$ cat src/rtl/noc_pkg.sv
// Shared NoC router definitions: default widths, flit type codes and
// port index constants used by the output-stage muxes.
package noc_pkg;

  localparam int DEF_DATA_W = 22;
  localparam int DEF_VCH_W  = 2;
  localparam int DEF_PORT_W = 5;

  typedef enum logic [1:0] {
    TYPE_NONE = 2'd0,
    TYPE_HEAD = 2'd1,
    TYPE_DATA = 2'd2,
    TYPE_TAIL = 2'd3
  } flit_type_e;

  localparam int PORT0 = 0;
  localparam int PORT1 = 1;

  function automatic logic [DEF_PORT_W-1:0] port_bit(input int idx);
    logic [DEF_PORT_W-1:0] v;
    v = '0;
    v[idx] = 1'b1;
    return v;
  endfunction

endpackage

$ cat src/rtl/flit_mux_sel_decode.sv
// One-hot select checker for the 2:1 flit mux.
// Anything other than exactly port 0 or exactly port 1 is rejected.
module flit_mux_sel_decode
  import noc_pkg::*;
#(
  parameter int PORT_W = DEF_PORT_W
) (
  input  logic [PORT_W-1:0] sel,
  output logic              pick0,
  output logic              pick1,
  output logic              sel_ok
);

  localparam logic [PORT_W-1:0] SEL0 =
    PORT_W'(port_bit(PORT0));
  localparam logic [PORT_W-1:0] SEL1 =
    PORT_W'(port_bit(PORT1));

  assign pick0  = (sel == SEL0);
  assign pick1  = (sel == SEL1);
  assign sel_ok = pick0 | pick1;

endmodule

$ cat src/rtl/flit_mux2.sv
// Registered 2:1 flit mux for the router output stage.
// Optional macro FLIT_MUX_DATA_HOLD_EN: odata loads only on a valid flit.
module flit_mux2
  import noc_pkg::*;
#(
  parameter int DATA_W = DEF_DATA_W,
  parameter int VCH_W  = DEF_VCH_W,
  parameter int PORT_W = DEF_PORT_W
) (
  input  logic              clk,
  input  logic              rst_,
  input  logic [DATA_W-1:0] idata_0,
  input  logic              ivalid_0,
  input  logic [VCH_W-1:0]  ivch_0,
  input  logic [DATA_W-1:0] idata_1,
  input  logic              ivalid_1,
  input  logic [VCH_W-1:0]  ivch_1,
  input  logic [PORT_W-1:0] sel,
  output logic [DATA_W-1:0] odata,
  output logic              ovalid,
  output logic [VCH_W-1:0]  ovch
);

  logic              pick0;
  logic              pick1;
  logic              sel_ok;
  logic [DATA_W-1:0] nxt_data;
  logic              nxt_valid;
  logic [VCH_W-1:0]  nxt_vch;

  flit_mux_sel_decode #(
    .PORT_W (PORT_W)
  ) u_dec (
    .sel    (sel),
    .pick0  (pick0),
    .pick1  (pick1),
    .sel_ok (sel_ok)
  );

  always_comb begin
    nxt_data  = '0;
    nxt_valid = 1'b0;
    nxt_vch   = '0;
    if (sel_ok) begin
      unique case (1'b1)
        pick0: begin
          nxt_data  = idata_0;
          nxt_valid = ivalid_0;
          nxt_vch   = ivch_0;
        end
        pick1: begin
          nxt_data  = idata_1;
          nxt_valid = ivalid_1;
          nxt_vch   = ivch_1;
        end
        default: ;
      endcase
    end
  end

  always_ff @(posedge clk or negedge rst_) begin
    if (!rst_) begin
      odata  <= '0;
      ovalid <= 1'b0;
      ovch   <= '0;
    end else begin
      ovalid <= nxt_valid;
      ovch   <= nxt_vch;
`ifdef FLIT_MUX_DATA_HOLD_EN
      // nxt_valid already implies a legal select
      if (nxt_valid) odata <= nxt_data;
`else
      odata  <= nxt_data;
`endif
    end
  end

endmodule

$ cat config.mk
export PLATFORM = ihp-sg13g2
export DESIGN_NAME = flit_mux2
export DESIGN_NICKNAME = d
export VERILOG_FILES = /design/src/rtl/noc_pkg.sv /design/src/rtl/flit_mux_sel_decode.sv /design/src/rtl/flit_mux2.sv
export SDC_FILE = /design/constraint.sdc
export NUM_CORES = 1
export LEC_CHECK = 0
export BUFFER_PORTS_ARGS = -buffer_cell sg13g2_buf_4
export CORE_MARGIN = 20
export CORE_UTILIZATION = 43
export CTS_CLUSTER_DIAMETER = 60
export DETAILED_ROUTE_END_ITERATION = 8
export PLACE_DENSITY = 0.88
export SETUP_SLACK_MARGIN = 0.3
export SYNTH_ARGS = -nofsm -noshare
export SYNTH_HDL_FRONTEND = slang
export SYNTH_HIERARCHICAL = 1
export SYNTH_SLANG_ARGS = --single-unit
$ cat constraint.sdc
create_clock -name clk -period 0.95 [get_ports clk]
set_clock_uncertainty 0.1 [all_clocks]
set_input_delay 0.0475 -clock clk [delete_from_list [all_inputs] [get_ports clk]]
set_output_delay 0.0475 -clock clk [all_outputs]
set_load 0.005 [all_outputs]
==> results of run 1 <==
## cell families after synthesis
| group | count (synthesis) |
|---|---|
| flip-flops | 25 |
| AND/OR/NAND/NOR | 30 |
| buffers and inverters | 8 |
| AO/OA/AOI/OAI | 26 |
## stage by stage
step	setup slack, ps	instances
after CTS	246.9	244
after detailed placement	-45.43	176
after global placement	9.596	176
after floorplan	134.0	89
## Yosys cell counts
cell      count
buf_8         3
nor2_1        2
a22oi_1      25
nand2b_1      2
or3_1         1
nor2b_1      25
dfrbpq_1     25
a21oi_1       1
buf_16        3
buf_2         2
## timing repair
| action | CTS |
|---|---|
| pin swaps | 5 |
| setup buffers | 9 |
| hold buffers | 51 |
| resized for setup | 20 |
| endpoints found under the setup margin | 26 |
| endpoints found under the hold margin | 29 |
==> impl_metrics.tcl, run 1 <==
set metrics [dict create \
    die_w_um 108.3 \
    stop_error "[ERROR DPL-0038] Utilization greater than 100%, impossible to legalize" \
    synth_top_area_share_pct 61.17 \
    muxShareOfSynthArea_pct 0 \
    stop_stage "global routing" \
    synth_seq_area_share_pct 61.17 \
    syn_avg_cell_area_um2 22.51 \
    num_rows 17 \
    outcome "stopped before the end" \
    synthXorXnorAreaFrac_pct 0 \
    port-buffer-count 81 \
    io_pins 82 \
    yosys_warnings 4 \
    synth_seq_cells 25 \
    die_y_um 108.3 \
    synthesis.area_mm2 0.002003 \
    yosys.area_share.simple_pct 13.59 \
    yosysUniqueCellTypes 10 \
    synth_comb_area_leader "compound AO/OA/AOI/OAI gates" \
    cts_max_level 2 \
    synth_compound_area_share_pct 14.00 \
    synth_top_cell_by_area "dfrbpq_1" \
    grt_start_max_net_pins 9 \
    start_util_pct 46.06 \
    cts_max_path_buffers 2 \
    clock_sinks 25 \
    syn_inst 89 \
    syn_nets 146 \
    crit_endpoint "ovch[1]$_DFF_PN0_/D" \
    ctsRootBufferMaster "buf_2" \
    dpl_cell_area_mm2 0.003114 \
    gp_congestion 0.5876 \
    synth_area_leaders "dfrbpq_1, a22oi_1, nor2b_1" \
    worstEndpointType "sequential cell input" \
    numCtsBuffers 5 \
]
==> run 2: changes to the inputs <==
--- a/config.mk
+++ b/config.mk
@@ -6,12 +6,10 @@
 export NUM_CORES = 1
 export LEC_CHECK = 0
 export BUFFER_PORTS_ARGS = -buffer_cell sg13g2_buf_4
-export CORE_MARGIN = 20
-export CORE_UTILIZATION = 43
-export CTS_CLUSTER_DIAMETER = 60
+export CORE_AREA = 20 20 111 114
 export DETAILED_ROUTE_END_ITERATION = 8
-export PLACE_DENSITY = 0.88
-export SETUP_SLACK_MARGIN = 0.3
+export DIE_AREA = 0 0 131 134
+export PLACE_DENSITY_LB_ADDON = 0.15
 export SYNTH_ARGS = -nofsm -noshare
 export SYNTH_HDL_FRONTEND = slang
 export SYNTH_HIERARCHICAL = 1
==> run 2 against run 1 <==
  * The run now ends clean
  * Synthesized cell count did not move
  * Area after synthesis unchanged
==> impl_metrics.tcl, run 2 <==
set metrics [dict create \
    outcome "finished clean" \
    synth_area_leaders "dfrbpq_1, a22oi_1, nor2b_1" \
    grt_pass1_vias 1299 \
    antenna_cells 0 \
    syn_to_final_growth_pct 105.0 \
    clk_pin_slew_ps 50 \
    num_rows 24 \
    grt_start_max_net_pins 9 \
    cts_resized 0 \
    synth_common_cells "a22oi_1, dfrbpq_1, nor2b_1" \
    yosys_warnings 4 \
    hold_violations 0 \
    power_frac_comb_pct 15.0 \
    wl_um 6466 \
    yosysUniqueCellTypes 10 \
    die-area_mm2 0.01755 \
    p_seq_share_pct 65.2 \
    antenna_found_initial 0 \
    largestRegisters "odata x22, ovch x2, ovalid x1" \
    maxSlewViolCount 0 \
    numCtsBuffers 5 \
    cts_setup_buffers 0 \
    synth_top_cell_by_area "dfrbpq_1" \
    drt_pre_antenna_iters 4 \
    arrival_ps 740 \
    clock.fmax_mhz 1205 \
    drc 0 \
    p_per_area_mw_per_mm2 530.4 \
    rsz0062_at_grt "no" \
    syn_inst 89 \
    synth_top_area_share_pct 61.17 \
    gp_congestion 0.5416 \
    peakVddDrop_uv 3981 \
    grt_overflow 0 \
    period_share_pct 87.37 \
    drt-initial-drc-count 89 \
    start_kind "input port" \
    die_w_um 131 \
    cts_max_path_buffers 2 \
    tritoncts "built" \
    port-buffer-count 81 \
    synth_comb_area_leader "compound AO/OA/AOI/OAI gates" \
    cp_max_fo 8 \
    setup_viol 0 \
    clkPwrFrac_pct 19.8 \
    grt_use_total_pct 5.070 \
    syn_nets 146 \
    mostFrequentLayoutCell "buf_4" \
    grt_pass1_wl_um 9345 \
    synthXorXnorAreaFrac_pct 0 \
    worstSetupEndpointType "asynchronous set/reset pin" \
    nNetsFinal 293 \
    switchingPower_w 0.0003024 \
    fin_cells 237 \
    max_cap_violations 0 \
    synth_ff_type "dfrbpq_1" \
    via_per_inst 5.000 \
    gr-usage-metal3_pct 6.331 \
    largest_reg_flops 22 \
    netSwitchingFraction_pct 13.89 \
    layout_min_cycle_time_ps 830.0 \
    start_util_pct 24.34 \
    drv_fanout 0 \
    core_area_mm2 0.008230 \
    drive_above_1_share_pct 41.35 \
    vias 1185 \
    io_pins 82 \
    clock_sinks 25 \
    internal_power_w 0.001875 \
    total_leakage_power_nw 304.7 \
    synth_seq_cells 25 \
    hold_class "input port to flop" \
    slew_headroom_pct 91.05 \
    yosys.area_share.simple_pct 13.59 \
    grtUsagemetal4_pct 0.5218 \
    wl_per_cell_um 27.28 \
    ctsRootBufferMaster "buf_4" \
    ant_nets 0 \
    muxShareOfSynthArea_pct 0 \
    syn_avg_cell_area_um2 22.51 \
    tapCellCount 0 \
    cts_hold_buf 51 \
    cts_max_level 2 \
    synthesis.area_mm2 0.002003 \
    worstMarginPinSlew_ps 224.4 \
    synth_seq_area_share_pct 61.17 \
    fin_hold_ws_ps 123.5 \
    critPathKind "input port to asynchronous set/reset pin" \
    die_y_um 134 \
    place_inst 178 \
    final_cell_mix "buf_4, dlygate4sd3_1, a22oi_1, nor2b_1, dfrbpq_1" \
    synth_compound_area_share_pct 14.00 \
    gr-max-usage-layer "Metal2" \
    metal2_usage_pct 14.75 \
    n_fill_cell 461 \
    top_register "odata" \
    worstPathRequired_ps 860 \
]
-- run 2: per-layer routing --
metal   routed length (µm)  share of wire, %
Metal3                2174                34
Metal5                   7              0.11
Metal2                4060                63
Metal4                 224               3.5
-- run 2: worst max-delay path, stage by stage --
cell,delay (ps)
dlygate4sd3_1,360
buf_4,120
buf_1,220
-- run 2: area by class of cell --
class	count	area, µm²	share of cell area (%)
Timing Repair Buffer	148	2239	54.53
Sequential cell	25	1225	29.83
Multi-Input combinational cell	56	553.4	13.48
Clock buffer	5	72.58	1.768
Clock inverter	3	16.33	0.3977
-- run 2: path summary, 6_finish.rpt --
path                        start             endpoint  slack, ps  depth (start not counted)
hold / removal             sel[0]   odata[0]$_DFF_PN0_        120                          6
setup / recovery             rst_  odata[15]$_DFF_PN0_        120                          3
max in group clk           sel[2]  odata[16]$_DFF_PN0_        190                          7
min in group asynchronous    rst_   odata[3]$_DFF_PN0_        340                          2
-- run 2: power by group through the flow --
stage | clock network [W] | logic (W) | registers (W)
4_1_cts | 0.000441 | 0.000328 | 0.00142
2_1_floorplan | 0 | 0.0000404 | 0.00144
3_5_place_dp | 0 | 0.000192 | 0.00144
3_3_place_gp | 0 | 0.000189 | 0.00144
6_report | 0.000432 | 0.000326 | 0.00142
5_1_grt | 0.000482 | 0.000344 | 0.00142
-- run 2: per-stage QoR --
step	total power (W)	setup WS [ps]	TNS, ps	instance area (µm²)	utilization [%]
finish	0.002178	120.0	0	4106	49.89
global route	0.002243	100.2	0	4106	49.89
CTS	0.002188	126.2	0	4106	49.89
detailed placement	0.001632	-15.06	-35.37	3184	38.69
global placement	0.001629	7.246	0	3184	38.69
floorplan	0.001481	86.64	0	2003	-
-- run 2: cells by family after synthesis --
group | count (synthesis)
compound gates | 26
buf+inv | 8
flops | 25
simple gates | 30
No activity file was read; power rests on OpenSTA's default activity.
==> run 3: changes to the inputs <==
--- a/config.mk
+++ b/config.mk
@@ -7,6 +7,7 @@
 export LEC_CHECK = 0
 export BUFFER_PORTS_ARGS = -buffer_cell sg13g2_buf_4
 export CORE_AREA = 20 20 111 114
+export CTS_BUF_LIST = sg13g2_buf_8
 export DETAILED_ROUTE_END_ITERATION = 8
 export DIE_AREA = 0 0 131 134
 export PLACE_DENSITY_LB_ADDON = 0.15
==> run 3 against run 2 <==
  * Clock-buffer cell count unchanged
  * Critical path depth increased by 4
  * Setup slack improved by 7.5 ps
  * Combinational power decreased by 30%
  * Global-route usage decreased by 0.51 points
  * Sequential cell count unchanged
  * Via count decreased by 13%
  * Non-clock buffer count decreased by 37
  * Sequential share of layout area increased by 4.7 points
  * Critical path type is now input port to flop
  * Critical endpoint is now odata[16]$_DFF_PN0_
==> impl_metrics.tcl, run 3 (synthesis results as in run 2) <==
set metrics [dict create \
    crit_chain "buf_4 -> or3_1 -> nor2_1 -> buf_2 -> buf_8 -> a22oi_1 -> nor2b_1" \
    rsz0062_at_grt "no" \
    grt_pass1_vias 1126 \
    start_util_pct 24.34 \
    cts_resized 0 \
    gp_congestion 0.5416 \
    clock_sinks 25 \
    maxSlewViolCount 0 \
    drt_pre_antenna_iters 4 \
    arrival_ps 740 \
    drt-initial-drc-count 72 \
    power_frac_comb_pct 9.9 \
    antenna_found_initial 0 \
    largestRegisters "odata x22, ovch x2, ovalid x1" \
    die_w_um 131 \
    clock.fmax_mhz 1216 \
    wl_um 5815 \
    die_y_um 134 \
    netSwitchingFraction_pct 13.43 \
    gr-max-usage-layer "Metal2" \
    clkPwrFrac_pct 28.2 \
    io_pins 82 \
    drive_above_1_share_pct 49.00 \
    cts_hold_buf 14 \
    max_cap_violations 0 \
    critPathBufInv 3 \
    internal_power_w 0.001995 \
    final_cell_mix "buf_4, a22oi_1, nor2b_1, dfrbpq_1, dlygate4sd3_1" \
    ant_nets 0 \
    hold_class "input port to flop" \
    finalInstanceArea_mm2 0.003547 \
    metal2_usage_pct 13.13 \
    drv_fanout 0 \
    setup_viol 0 \
    layout_min_cycle_time_ps 822.5 \
    largest_reg_flops 22 \
    cts_max_level 2 \
    vias 1029 \
    slowest_stage "or3_1" \
    finalCoreUtilization_pct 43.10 \
    via_per_inst 5.145 \
    drc 0 \
    cp_max_fo 8 \
    nNetsFinal 256 \
    peakVddDrop_uv 6515 \
    tapCellCount 0 \
    p_total_w 0.002304 \
    grt_overflow 0 \
    period_share_pct 86.58 \
    core_area_mm2 0.008230 \
    hold_violations 0 \
    worstMarginPinSlew_ps 224.1 \
    tritoncts "built" \
    total_leakage_power_nw 325.7 \
    port-buffer-count 81 \
    slew_headroom_pct 91.06 \
    grt_start_max_net_pins 9 \
    cts_setup_buffers 0 \
    fin_hold_ws_ps 4.656 \
    p_seq_share_pct 61.9 \
    critPathKind "input port to flop" \
    gr-usage-metal3_pct 6.151 \
    num_rows 24 \
    slowest_delay_ps 170 \
    mostFrequentLayoutCell "buf_4" \
    numCtsBuffers 5 \
    worstPathRequired_ps 870 \
    grt_pass1_wl_um 8424 \
    place_ws_ps -15.06 \
    top_register "odata" \
    dpl_cell_area_mm2 0.003184 \
    wl_per_cell_um 29.08 \
    cp_top_family "simple AND/OR/NAND/NOR gates" \
    antenna_cells 0 \
    die-area_mm2 0.01755 \
    switchingPower_w 0.0003095 \
    cts_max_path_buffers 2 \
    ctsRootBufferMaster "buf_8" \
    start_kind "input port" \
    worstSetupEndpointType "flop" \
    grt_use_total_pct 4.565 \
    p_per_area_mw_per_mm2 649.6 \
    grtUsagemetal4_pct 0 \
    syn_to_final_growth_pct 77.08 \
    clk_pin_slew_ps 30 \
    outcome "finished clean" \
    fin_ws_ps 127.5 \
]
[run 3: cell types whose count changed in the layout (fill, tap and decap cells not counted), sizes merged]
cell,previous run,this run
dlygate4sd3,51,14
[run 3: worst paths after layout]
kind / startpoint / to / slack [ps] / depth (start not counted)
min in group asynchronous: rst_ / odata[3]$_DFF_PN0_ / 10 / 1
worst max-delay path: sel[2] / odata[16]$_DFF_PN0_ / 130 / 7
worst min-delay path: idata_0[9] / odata[9]$_DFF_PN0_ / 5 / 3
max in group asynchronous: rst_ / odata[15]$_DFF_PN0_ / 450 / 2
[run 3: layer usage]
| metal | vias to the layer above | wire length (µm) |
|---|---|---|
| Metal3 | 22 | 2066 |
| Metal2 | 448 | 3554 |
| Metal4 | 0 | 194 |
| Metal5 | - | 0 |
| Metal1 | 559 | - |
[run 3: cell type report]
| type | instances | area [µm²] |
|---|---|---|
| Sequential cell | 25 | 1225 |
| Fill cell | 503 | 4683 |
| Timing Repair Buffer | 111 | 1635 |
| Clock buffer | 5 | 117.9 |
| Clock inverter | 3 | 16.33 |
| Multi-Input combinational cell | 56 | 553.4 |
[run 3: power by group through the flow]
stage / clock network [W] / registers [W] / logic, W
2_1_floorplan: 0 / 0.00144 / 0.0000404
3_3_place_gp: 0 / 0.00144 / 0.000189
3_5_place_dp: 0 / 0.00144 / 0.000192
4_1_cts: 0.000664 / 0.00143 / 0.000230
5_1_grt: 0.000701 / 0.00143 / 0.000242
6_report: 0.000650 / 0.00143 / 0.000228
[run 3: per-stage QoR]
step | instances | TNS (ps)
after global placement | 178 | 0
final | 200 | 0
after floorplan | 89 | 0
after global routing | 200 | 0
after CTS | 200 | 0
after detailed placement | 178 | -35.37
==> run 4: changes to the inputs <==
--- a/config.mk
+++ b/config.mk
@@ -11,6 +11,8 @@
 export DETAILED_ROUTE_END_ITERATION = 8
 export DIE_AREA = 0 0 131 134
 export PLACE_DENSITY_LB_ADDON = 0.15
+export RECOVER_POWER = 25
+export SETUP_SLACK_MARGIN = 0.1
 export SYNTH_ARGS = -nofsm -noshare
 export SYNTH_HDL_FRONTEND = slang
 export SYNTH_HIERARCHICAL = 1
==> run 4 against run 3 <==
  * Non-clock buffer count grew 4
  * Clock power fell by 2%
  * First-iteration DRC count fell by 22%
  * Cell area grew 1.2%
  * Total power decreased by 0.33%
  * Setup slack lost 3.8 ps
  * Sequential share of layout area shrank 0.42 points
  * Routed wire length increased by 1.0%
  * Maximum frequency shrank 0.46%
  * Highest routed layer unchanged
  * Cell count increased by 2.0%
  * Critical path depth is the same
  * Clock-buffer cell count is the same
==> impl_metrics.tcl, run 4 (synthesis results as in run 2) <==
set metrics [dict create \
    drc 0 \
    cts_max_path_buffers 2 \
    holdPathStages 3 \
    start_kind "input port" \
    drive_above_1_share_pct 49.02 \
    io_pins 82 \
    peakVddDrop_uv 12740 \
    ctsRootBufferMaster "buf_8" \
    mostFrequentLayoutCell "buf_4" \
    grt_start_max_net_pins 9 \
    die_y_um 134 \
    final_cell_mix "buf_4, a22oi_1, nor2b_1, dfrbpq_1, dlygate4sd3_1" \
    slew_headroom_pct 91.62 \
    nNetsFinal 260 \
    gp_congestion 0.5521 \
    wl_um 5873 \
    worstMarginPinSlew_ps 210.0 \
    grt_overflow 0 \
    grt_pass1_vias 1119 \
    hold_violations 0 \
    n_fill_cell 502 \
    rsz0062_at_grt "yes" \
    vias 987 \
    grt_pass1_wl_um 8517 \
    total_leakage_power_nw 324.2 \
    wl_per_cell_um 28.79 \
    clk_pin_slew_ps 30 \
    drt_pre_antenna_iters 2 \
    numCtsBuffers 5 \
    finalCoreUtilization_pct 43.63 \
    syn_to_final_growth_pct 79.26 \
    start_util_pct 24.34 \
    fin_cells 204 \
    port-buffer-count 81 \
    whs_endpoint "odata[21]$_DFF_PN0_" \
    arrival_ps 740 \
    ant_nets 0 \
    grt_use_total_pct 4.617 \
    clock.fmax_mhz 1210 \
    antenna_found_initial 0 \
    tapCellCount 0 \
    drt-initial-drc-count 56 \
    max_cap_violations 0 \
    clock_sinks 25 \
    worstSetupEndpointType "flop" \
    min-delay-start "idata_0[21]" \
    cts_max_level 2 \
    dp_hpwl_um 4966 \
    worstPathRequired_ps 860 \
    num_rows 24 \
    drv_fanout 0 \
    top_register "odata" \
    critPathKind "input port to flop" \
    hold_class "input port to flop" \
    die-area_mm2 0.01755 \
    tritoncts "built" \
    antenna_cells 0 \
    largestRegisters "odata x22, ovch x2, ovalid x1" \
    maxSlewViolCount 0 \
    largest_reg_flops 22 \
    period_share_pct 86.99 \
    place_inst 177 \
    p_per_area_mw_per_mm2 639.6 \
    layout_min_cycle_time_ps 826.4 \
    die_w_um 131 \
    setup_viol 0 \
    core_area_mm2 0.008230 \
    via_per_inst 4.838 \
    outcome "finished clean" \
    cp_max_fo 5 \
]
## run 4: metrics by stage
stage	setup slack, ps	power [W]	cell area, µm²	hold slack (ps)	setup TNS (ps)
global placement	-1.489	0.001628	3170	133.7	-2.761
detailed placement	-50.46	0.001632	3170	133.2	-483.9
CTS	128.9	0.002322	3536	0.6292	0
floorplan	119.7	0.001482	2007	44.51	0
finish	123.6	0.002297	3591	5.856	0
global route	95.49	0.002366	3591	2.902	0
## run 4: critical path: stages
cell and delay, ps:
buf_4 60, or3_1 200, nor2_2 90, buf_8 100, buf_1 90, a22oi_1 80
nor2b_1 70
## run 4: layout make-up
type                    instances  area, µm²  area share [%]
flip-flops and latches         25       1225           34.11
multi-input cells              56      566.1           15.77
clock buffers                   5      117.9           3.284
clock inverters                 3      16.33          0.4548
repair buffers                115       1666           46.39
## run 4: what timing repair did
item                       CTS  global route
hold endpoints to repair    13             0
setup buffers                0             5
resized for setup            1             4
setup endpoints to repair    2             9
pin swaps                    0             3
hold buffers                14             0
## run 4: where the power goes
part	switching [W]	internal, W
clock network	0.000242	0.000398
logic	0.0000599	0.000170
registers	0.000000370	0.00143
## run 4: how the worst max path moves through the flow
| stage | cells past startpoint | slack (ps) | end | from |
|---|---|---|---|---|
| final | 7 | 120 | odata[9]$_DFF_PN0_ | sel[4] |
| after global routing | 7 | 100 | odata[9]$_DFF_PN0_ | sel[3] |
| after CTS | 6 | 130 | odata[12]$_DFF_PN0_ | sel[2] |
| after detailed placement | 7 | -50 | odata[7]$_DFF_PN0_ | sel[2] |
| after global placement | 6 | -1 | ovalid$_DFF_PN0_ | sel[2] |
| after floorplan | 4 | 120 | odata[10]$_DFF_PN0_ | sel[2] |
## run 4: per-layer routing
metal,track usage [%],wire (µm),vias up
Metal5,0,0,-
Metal4,0,7,0
Metal3,6.391,2173,2
Metal2,13.05,3692,420
Metal1,-,-,565
